## config.mk

```make
export PLATFORM = asap7
export DESIGN_NAME = smvm_group_scheduler
export DESIGN_NICKNAME = d
export VERILOG_FILES = /design/src/rtl/smvm_group_scheduler.sv
export SDC_FILE = /design/constraint.sdc
export NUM_CORES = 1
export LEC_CHECK = 0
export BUFFER_PORTS_ARGS = -buffer_cell BUFx2_ASAP7_75t_R
export CAP_MARGIN = 10
export CORE_MARGIN = 1.2
export CORE_UTILIZATION = 55
export CORNER = TC
export CTS_BUF_LIST = BUFx4_ASAP7_75t_R BUFx8_ASAP7_75t_R
export DETAILED_ROUTE_END_ITERATION = 12
export PLACE_DENSITY = 0.86
export REMOVE_ABC_BUFFERS = 1
export SETUP_SLACK_MARGIN = 15.0
export SYNTH_ARGS = -nofsm -noshare
export SYNTH_HDL_FRONTEND = slang
export SYNTH_SLANG_ARGS = --single-unit
```

## constraint.sdc

```tcl
# times in ps, capacitances in fF
create_clock -name clk -period 380 [get_ports clk]
set_clock_uncertainty 20 [all_clocks]
set_input_delay 19 -clock clk [delete_from_list [all_inputs] [get_ports clk]]
set_output_delay 19 -clock clk [all_outputs]
set_load 2 [all_outputs]
```

## src/rtl/smvm_group_scheduler.sv

```systemverilog
// smvm_group_scheduler: packs streamed sparse-matrix elements into K-lane groups and issues them
// to the multiplier pipeline under credit flow control, pulsing done once every group has retired.
module smvm_group_scheduler #(
    parameter int K            = 4,
    parameter int VAL_W        = 8,
    parameter int COL_W        = 7,
    parameter int MAX_INFLIGHT = 4,
    parameter int CNT_W        = 16
) (
    input  logic               clk,
    input  logic               rst,
    input  logic               start,
    input  logic               elem_valid,
    output logic               elem_ready,
    input  logic [VAL_W-1:0]   elem_val,
    input  logic [COL_W-1:0]   elem_col,
    input  logic               elem_ipv,
    input  logic               elem_last,
    output logic               grp_valid,
    input  logic               grp_ready,
    output logic [K*VAL_W-1:0] grp_val,
    output logic [K*COL_W-1:0] grp_col,
    output logic [K-1:0]       grp_ipv,
    output logic [2:0]         grp_cnt,
    output logic               grp_last,
    input  logic               ret_valid,
    output logic               busy,
    output logic               done,
    output logic [CNT_W-1:0]   issued_cnt,
    output logic               err
);
    localparam int SLOT_W = $clog2(K);
    localparam int CR_W   = $clog2(MAX_INFLIGHT + 1);
    localparam logic [CR_W-1:0] CR_MAX = CR_W'(MAX_INFLIGHT);

    typedef enum logic [2:0] {IDLE, FILL, ISSUE, DRAIN, DONE} state_t;

    state_t            state, state_nxt;
    logic [SLOT_W-1:0] slot;
    logic [CR_W-1:0]   credits;
    logic              elem_hs, grp_hs, ret_ok;

    assign elem_hs = elem_valid && elem_ready;
    assign grp_hs  = grp_valid && grp_ready;
    assign ret_ok  = ret_valid && credits != CR_MAX;

    always_ff @(posedge clk)
        state <= rst ? IDLE : state_nxt;

    always_comb begin
        state_nxt = state;
        case (state)
            IDLE:    state_nxt = start ? FILL : IDLE;
            FILL:    state_nxt = (elem_hs && (slot == SLOT_W'(K - 1) || elem_last)) ? ISSUE : FILL;
            ISSUE:   state_nxt = grp_hs ? (grp_last ? DRAIN : FILL) : ISSUE;
            DRAIN:   state_nxt = (credits == CR_MAX) ? DONE : DRAIN;
            DONE:    state_nxt = IDLE;
            default: state_nxt = IDLE;
        endcase
    end

    always_comb begin
        elem_ready = state == FILL;
        grp_valid  = state == ISSUE && credits != '0;
        busy       = state != IDLE;
        done       = state == DONE;
    end

    // Payload is cleared on issue so unfilled lanes of the next group read as zero padding.
    always_ff @(posedge clk) begin
        if (rst) begin
            slot       <= '0;
            credits    <= CR_MAX;
            grp_val    <= '0;
            grp_col    <= '0;
            grp_ipv    <= '0;
            grp_cnt    <= '0;
            grp_last   <= 1'b0;
            issued_cnt <= '0;
            err        <= 1'b0;
        end else begin
            credits <= credits + CR_W'(ret_ok) - CR_W'(grp_hs);
            if (ret_valid && !ret_ok)
                err <= 1'b1;
            if (state == IDLE && start) begin
                slot       <= '0;
                issued_cnt <= '0;
                err        <= 1'b0;
            end
            if (elem_hs) begin
                grp_val[VAL_W*(K-1-int'(slot)) +: VAL_W] <= elem_val;
                grp_col[COL_W*(K-1-int'(slot)) +: COL_W] <= elem_col;
                grp_ipv[K-1-int'(slot)]                  <= elem_ipv;
                grp_cnt                                  <= 3'(int'(slot) + 1);
                grp_last                                 <= elem_last;
                slot                                     <= slot + SLOT_W'(1);
            end
            if (grp_hs) begin
                slot     <= '0;
                grp_val  <= '0;
                grp_col  <= '0;
                grp_ipv  <= '0;
                grp_cnt  <= '0;
                grp_last <= 1'b0;
                if (issued_cnt != '1)
                    issued_cnt <= issued_cnt + CNT_W'(1);
            end
        end
    end
endmodule

```

==> Yosys cells after proc, flatten, opt, wreduce, memory -nomap -nowiden <==
Cells that the tools add are included.
{ "totals": {"input_bits": 23, "output_inout_bits": 89, "ff_bits": 93} }
{ "classes": {"eq_ne": 8, "shifts": 4, "mul": 1, "addsub": 8, "n_mux": 16, "magnitude_cmp": 2, "n_reduce_logical": 16} }
{ "ops": {"columns": ["cell", "count"], "rows": [
  ["16-bit 2-to-1 mux", 3],
  ["32-bit negator with 33-bit output", 1],
  ["6-bit negator with 33-bit output", 1],
  ["7-bit by 33-bit variable shift with 28-bit output (first input constant)", 1],
  ["8-bit by 33-bit variable shift with 32-bit output (first input constant)", 1],
  ["7-bit by 33-bit variable part select with 28-bit output", 1],
  ["8-bit by 33-bit variable part select with 32-bit output", 1],
  ["32-bit bitwise mux", 1],
  ["28-bit bitwise mux", 1],
  ["16-bit by 1-bit adder with 16-bit output (second input constant)", 1],
  ["16-bit inequality test (second input constant)", 1],
  ["3-bit one-hot mux with 4 select lines", 1],
  ["2-bit 2-to-1 mux", 5],
  ["1-bit logical AND", 8],
  ["4-bit by 3-bit multiplier with 7-bit output (first input constant)", 1],
  ["3-bit by 2-bit equality test with 1-bit output (second input constant)", 2],
  ["3-bit equality test (second input constant)", 2],
  ["3-bit nonzero test", 2],
  ["4-bit bitwise mux", 1],
  ["3-bit by 4-bit < comparator with 1-bit output (second input constant)", 1],
  ["2-bit OR reduction", 2],
  ["2-bit by 1-bit adder with 3-bit output (second input constant)", 1],
  ["3-bit by 1-bit adder with 3-bit output", 1],
  ["3-bit by 1-bit equality test with 1-bit output (second input constant)", 1],
  ["13 further kinds", 14]
]} }

==> Depth between registers and ports, before layout <==
Gate-level depths: netlist (run 1).
{ "depth": {"ltp_word": 6, "ltp_mapped": 9} }

==> Worst setup path after synthesis (run 1) <==
OpenSTA, ideal clock, no wires.
{ "synth_path": {"path_type": "flip-flop to flip-flop", "start": "reg credits[1]", "end": "reg credits[2]", "arrival_time_ps": 316.0, "slack_ps": 38.3, "setup_time_ps": 5.7, "stages_incl_launch_ff": 9, "path_cell_list": "DFFHQNx1 > NAND3x1 > AND5x1 > XNOR2x2 > NOR2x1 > FAx1 > XNOR2x2 > XNOR2x2 > OR2x2"} }
{ "synth_between": {"elab_chain_cells": 4} }
{ "synth_rtl": {"columns": ["element", "line_no", "source"], "rows": [
  ["start: declaration", "40", "logic [CR_W-1:0] credits;"],
  ["start signal: assignment", "82", "credits <= credits + CR_W'(ret_ok) - CR_W'(grp_hs);"],
  ["3-bit inequality test / 3-bit nonzero test (equally long branches)", "45, 64", null],
  ["1-bit logical AND, on equally long branches", "45, 64", null],
  ["3-bit by 1-bit adder with 3-bit output / 1-bit logical AND (equally long branches)", "82, 44", null],
  ["3-bit by 1-bit subtractor with 3-bit output (*)", "82", null]
]} }
Every way passes the cells marked *; elsewhere a longest branch is shown, timed or not.
A chain may end at the register's enable or synchronous reset.

==> Final worst setup path (run 1) <==
Same ends and word-level chain as after synthesis.

==> impl_metrics.tcl, run 1 <==
set metrics [dict create \
    relSlewSlack 0.624 \
    hold_viol_final 0 \
    place_ws_ps 30.5 \
    dp_hpwl_microns 872 \
    crit_required_ps 423 \
    synth_top_area_cell "DFFHQNx1" \
    cts-root-buf "BUFx4" \
    outcome "complete, no violations" \
    core_area_sq_um 107 \
    postSynthAreaPerCell_sq_um 0.127 \
    end_kind "register" \
    ir_worst_vdd_mv 3.66 \
    power_mw 0.554 \
    setup_viol 0 \
    die_h_microns 12.9 \
    numCtsBuffers 9 \
    grt_setup_unrepaired "no" \
    ys_warn_count 1 \
    post-synth-top-count-cell "INVx1" \
    yosysSeqAreaShare 0.444 \
    htreeDepth 3 \
    route.detailed.drc 0 \
    synthTopCellsByArea "DFFHQNx1 44%, OA211x2 14%, NAND2x1 11%" \
    grt_pass1_wl_mm 2.05 \
    clockBufferDepth 2 \
    routed_wl_mm 1.25 \
    detail_route.wl_per_cell_microns 1.78 \
    path_max_fanout 5 \
    vias 4736 \
    worstSkewPairLatency_ps 64 \
    cts_sinks 93 \
    synth_commonest_cells "96 x INVx1, 93 x DFFHQNx1, 78 x NAND2x1" \
    worstPathArrival_ps 391 \
    timing.rr.start "credits[1]$_SDFF_PP0_" \
    dieArea_sq_um 167 \
    ys_ff_latch 93 \
    netlist_area_sq_um 61.0 \
    path_clk_slew_ps 28 \
    firstDrtPassIters 4 \
    port_buffers 111 \
    tightest_slew_ps 120 \
    gp_congestion 0.532 \
    cts_tree "done" \
    rows 38 \
    num_antenna_cells 0 \
    ios 112 \
    leakage_nw 72.9 \
    ant_nets 0 \
    grt_use_total 0.0910 \
    worst-setup-path-type "reg2reg" \
    num-nets-final 647 \
    layout_setup_ws_ps 32.6 \
    layout-drive-gt1-share 0.447 \
    fin_crit_sh 0.914 \
    cp-start-kind "register" \
    grt_pass1_vias 4454 \
    whs_ps 2.48 \
    final.min_clock_period_ps 347 \
    synth_top_area_share 0.444 \
    start_util 0.568 \
    cap_violations 0 \
    viasPerCell 6.74 \
    min-delay-start "elem_col[2]" \
    area_delta_synth_final_pct 21.5 \
    fp.dieW_microns 12.9 \
    tns_ps 0 \
    max_freq_mhz 2880 \
    critPathLaunch "credits[1]$_SDFF_PP0_" \
    final_util 0.690 \
    postCtsSetupBuffers 0 \
    p_per_area_mw_per_mm2 7470 \
    worstHoldPathType "in2reg" \
    grt_overflow 0 \
    drtIter0Drc 203 \
    grt_max_degree 67 \
    slew_viol_final 0 \
    ys.flop_type "DFFHQNx1" \
    async_flop_share 0 \
    syn_inst 479 \
    synth_cell_types 37 \
]
[metal layers]
metal | wire length [microns] | vias up | GRT usage
M3 | 587 | 327 | 0.177
M5 | 37 | 0 | 0.0254
M6 | 0 | 0 | 0
M2 | 466 | 2488 | 0.211
M4 | 157 | 58 | 0.0321
M1 | - | 1863 | -
M7 | 0 | - | 0
[critical path: stages (launching register included)]
cell	delay [ps]
DFFHQNx1	78
NAND3x1	31
AND5x1	48
XNOR2x2	42
NOR2x1	15
FAx1	22
XNOR2x2	35
XNOR2x2	34
OR2x2	22
[final cells by class]
type | count | area, sq um
inverters | 98 | 4.32
clock buffers | 11 | 1.20
repair buffers | 162 | 12.0
fillers | 537 | 33.4
multi-input cells | 259 | 27.0
well taps | 76 | 2.22
clock inverters | 4 | 0.292
flip-flops and latches | 93 | 27.1
[path summary, 6_finish.rpt]
check | endpoint | slack (ps) | depth (start not counted)
worst max-delay path | credits[2]$_SDFF_PP1_ | 33 | 8
worst min register to register | issued_cnt[14]$_SDFF_PP0_ | 38 | 1
worst min-delay path | grp_col[16]$_SDFFE_PP0P_ | 2 | 4
worst max register to register | credits[2]$_SDFF_PP1_ | 33 | 8
[metrics by stage]
step / std cells / cell area [sq um]
3_3_place_gp: 646 / 69.6
2_1_floorplan: 450 / 58.4
4_1_cts: 700 / 73.9
3_5_place_dp: 646 / 69.6
5_1_grt: 703 / 74.1
6_report: 703 / 74.1
[placed cells by master (no fill, tap or decap), types with 2 or more instances in the layout]
master,count
OAI22x1,4
OR3x1,14
INVx2,4
BUFx2,153
OR2x2,8
AND5x1,2
AOI211x1,2
OA211x2,71
BUFx4,10
NOR2x1,10
AO21x1,10
NAND2x1,78
OR5x1,2
AND3x1,5
AO32x1,5
INVx1,96
OAI21x1,4
AOI21x1,8
OR4x2,4
BUFx3,8
AND4x1,3
XNOR2x2,4
OA21x2,5
DFFHQNx1,93
OR4x1,6
AND2x2,4
[power by group]
| part | leakage (nW) | internal [mW] | switching, mW | total [mW] |
|---|---|---|---|---|
| clock network | 1.74 | 0.0603 | 0.0936 | 0.154 |
| registers | 20.4 | 0.303 | 0.0101 | 0.313 |
| logic | 50.7 | 0.0444 | 0.0421 | 0.0865 |
[what timing repair did]
| action | CTS | global route |
|---|---|---|
| hold buffers | 39 | 3 |
| endpoints found under the hold margin | 76 | 8 |
| resized for setup | 0 | 0 |
[sequential cells by signal, summed over array words and instances, names as in the netlist]
register	flops
credits	3
err	1
grp_cnt	3
grp_col	28
grp_ipv	4
grp_last	1
grp_val	32
issued_cnt	16
slot	2
state	3
[kinds of logic after synthesis]
| family | count (synthesis) | share of synthesized area |
|---|---|---|
| AND/OR/NAND/NOR | 142 | 0.214 |
| AO/OA/AOI/OAI | 111 | 0.212 |
| flip-flops | 93 | 0.444 |
| buffers and inverters | 127 | 0.113 |
| XOR/XNOR | 5 | 0.0131 |
| adder cells (fa/ha/maj) | 1 | 0.00334 |
Note: power is estimated with default switching activity, not from simulation.
==> inputs of run 2 (changes only) <==
--- a/config.mk
+++ b/config.mk
@@ -5,6 +5,7 @@
 export SDC_FILE = /design/constraint.sdc
 export NUM_CORES = 1
 export LEC_CHECK = 0
+export ABC_AREA = 1
 export BUFFER_PORTS_ARGS = -buffer_cell BUFx2_ASAP7_75t_R
 export CAP_MARGIN = 10
 export CORE_MARGIN = 1.2
@@ -12,9 +13,9 @@
 export CORNER = TC
 export CTS_BUF_LIST = BUFx4_ASAP7_75t_R BUFx8_ASAP7_75t_R
 export DETAILED_ROUTE_END_ITERATION = 12
-export PLACE_DENSITY = 0.86
+export PLACE_DENSITY = 0.85
 export REMOVE_ABC_BUFFERS = 1
-export SETUP_SLACK_MARGIN = 15.0
+export SETUP_SLACK_MARGIN = 30.0
 export SYNTH_ARGS = -nofsm -noshare
 export SYNTH_HDL_FRONTEND = slang
 export SYNTH_SLANG_ARGS = --single-unit
==> impl_metrics.tcl, run 2 <==
set metrics [dict create \
    ys_warn_count 1 \
    final.min_clock_period_ps 323 \
    worstHoldPathType "in2reg" \
    cp-start-kind "register" \
    ios 112 \
    n_fill_cell 585 \
    synth_top_area_cell "DFFHQNx1" \
    netlist_area_sq_um 68.4 \
    worstSetupEndpoint "credits[1]$_SDFF_PP0_" \
    grt_overflow 0 \
    gp_congestion 0.538 \
    hold_viol_final 0 \
    largest-register "grp_val" \
    numCtsBuffers 9 \
    cpPeakStageDelay_ps 74 \
    detail_route.wl_per_cell_microns 1.74 \
    layout_commonest_cell "BUFx2" \
    routed_wl_mm 1.33 \
    port_buffers 111 \
    num-nets-final 701 \
    top_regs "grp_val x32, grp_col x28, issued_cnt x16" \
    grt_pass1_vias 4633 \
    grt_setup_unrepaired "no" \
    leakage_nw 71.5 \
    post-synth-top-count-cell "INVx1" \
    synth_xor_area_frac 0.0141 \
    clockBufferDepth 2 \
    outcome "complete, no violations" \
    setup_viol 0 \
    synth_top_area_share 0.397 \
    grt_use_total 0.0896 \
    synthTopCellsByArea "DFFHQNx1 40%, AOI211x1 15%, NOR2x1 12%" \
    cts-root-buf "BUFx4" \
    synth_cell_types 31 \
    dp_hpwl_microns 982 \
    worstSkewPairLatency_ps 65 \
    dieArea_sq_um 184 \
    end_kind "register" \
    drtIter0Drc 61 \
    reg2reg_depth 8 \
    cp_top_family "simple AND/OR/NAND/NOR gates" \
    die_h_microns 13.5 \
    grt_pass1_wl_mm 2.13 \
    cpMostUsedCell "NOR2x1" \
    whs_ps 3.12 \
    synth_commonest_cells "118 x INVx1, 93 x DFFHQNx1, 91 x NOR2x1" \
    firstDrtPassIters 4 \
    worst-path-buf-inv 1 \
    grt_max_degree 34 \
    path_max_fanout 8 \
    layout_common_cells "157 x BUFx2, 118 x INVx1, 93 x DFFHQNx1" \
    cts_tree "done" \
    slew_viol_final 0 \
    synth_simple_gate_area_frac 0.232 \
    syn_inst 523 \
    path_clk_slew_ps 26 \
    ant_nets 0 \
    ys_ff_latch 93 \
    critPathLaunch "state[2]$_SDFF_PP0_" \
    synth_comb_area_leader "compound AO/OA/AOI/OAI gates" \
    relSlewSlack 0.628 \
    worst-setup-path-type "reg2reg" \
    viasPerCell 6.25 \
    max_freq_mhz 3100 \
    vias 4758 \
    ir_worst_vdd_mv 4.40 \
    tns_ps 0 \
    route.detailed.drc 0 \
    cap_violations 0 \
    cts_sinks 93 \
    worstPathArrival_ps 354 \
    postSynthAreaPerCell_sq_um 0.131 \
    num_antenna_cells 0 \
    reg2reg_slack_ps 57 \
    timing.rr.start "state[2]$_SDFF_PP0_" \
    crit_path_cell_trace "NAND2x2 -> NOR2x2 -> NAND3x2 -> BUFx3 -> XOR2x2 -> NOR2x1 -> FAx1 -> NOR2x1" \
    crit_path_top_delay_cell "DFFHQNx1" \
    layout-drive-gt1-share 0.322 \
    htreeDepth 3 \
    reg2reg_to "credits[1]$_SDFF_PP0_" \
    fin_crit_sh 0.850 \
    tightest_slew_ps 119 \
    crit_required_ps 411 \
    crit_cells 8 \
    synth_fa_ha_area_frac 0.00299 \
    synth_compound_area_frac 0.239 \
    p_per_area_mw_per_mm2 6760 \
    core_area_sq_um 120 \
    ys.flop_type "DFFHQNx1" \
    cts_resized 0 \
    start_util 0.572 \
    largest_reg_flops 32 \
    fp.dieW_microns 13.5 \
    async_flop_share 0 \
    area_delta_synth_final_pct 20.6 \
    yosysSeqAreaShare 0.397 \
    rows 40 \
]
run 2: changes by cell type after synthesis, sizes merged, moves of 7 or more:
cell,before,now
OAI21,4,15
INV,98,121
NAND2,78,27
OR4,10,1
AOI211,2,60
OR3,15,4
OR2,8,1
NAND3,1,8
NOR2,10,97
OA211,71,0
run 2: per-stage QoR:
stage	total power, mW	util	instances	setup slack [ps]	area (sq um)
6_report	0.557	0.690	761	57.0	82.4
3_5_place_dp	0.409	0.649	700	58.2	77.6
3_3_place_gp	0.407	0.649	700	63.9	77.6
4_1_cts	0.560	0.689	760	58.7	82.4
5_1_grt	0.572	0.690	761	44.9	82.4
2_1_floorplan	0.384	-	497	11.2	65.8
run 2: cell families after synthesis:
logic type               count (synthesis)
AND/OR/NAND/NOR                        164
buffers and inverters                  147
AO/OA/AOI/OAI                          112
flip-flops                              93
XOR/XNOR                                 6
adder cells (fa/ha/maj)                  1
run 2: how the worst min path moves through the flow:
stage | from | endpoint | slack, ps | cells past startpoint
after global routing | elem_col[0] | grp_col[21]$_SDFFE_PP0P_ | 1 | 5
after detailed placement | elem_ipv | grp_ipv[0]$_SDFFE_PP0P_ | 31 | 3
after global placement | elem_ipv | grp_ipv[1]$_SDFFE_PP0P_ | 31 | 3
after CTS | ret_valid | err$_SDFFE_PP0P_ | 0.7 | 5
final | elem_last | state[0]$_SDFF_PP0_ | 3 | 6
after floorplan | rst | issued_cnt[13]$_SDFF_PP0_ | -6 | 1
run 2: worst register-to-register path, stage delays in order (launching register included):
cell	delay (ps)
DFFHQNx1	74
NAND2x2	28
NOR2x2	21
NAND3x2	19
BUFx3	31
XOR2x2	31
NOR2x1	14
FAx1	58
NOR2x1	15
run 2: timing repair:
item / 4_1_cts / 5_1_grt
hold buffers: 45 / 1
hold endpoints to repair: 84 / 1
setup buffers: 0 / 0
run 2: layer usage:
layer,wire length [microns],global-route usage,up-vias
M7,0,0,-
M6,0,0,0
M5,59,0.0342,0
M4,131,0.0291,63
M3,640,0.181,260
M2,493,0.194,2495
M1,-,-,1940
run 2: power by group:
| part | internal (mW) | switching [mW] |
|---|---|---|
| sequential | 0.303 | 0.00577 |
| clock | 0.0603 | 0.0939 |
| combinational | 0.0384 | 0.0564 |
| total | 0.401 | 0.156 |
run 2: cell type report:
| type | instances | area (sq um) | share of cell area |
|---|---|---|---|
| well taps | 80 | 2.33 | 0.0283 |
| repair buffers | 169 | 12.8 | 0.156 |
| multi-input cells | 283 | 33.3 | 0.404 |
| inverters | 121 | 5.34 | 0.0647 |
| clock buffers | 11 | 1.20 | 0.0145 |
| clock inverters | 4 | 0.292 | 0.00354 |
| flip-flops and latches | 93 | 27.1 | 0.329 |
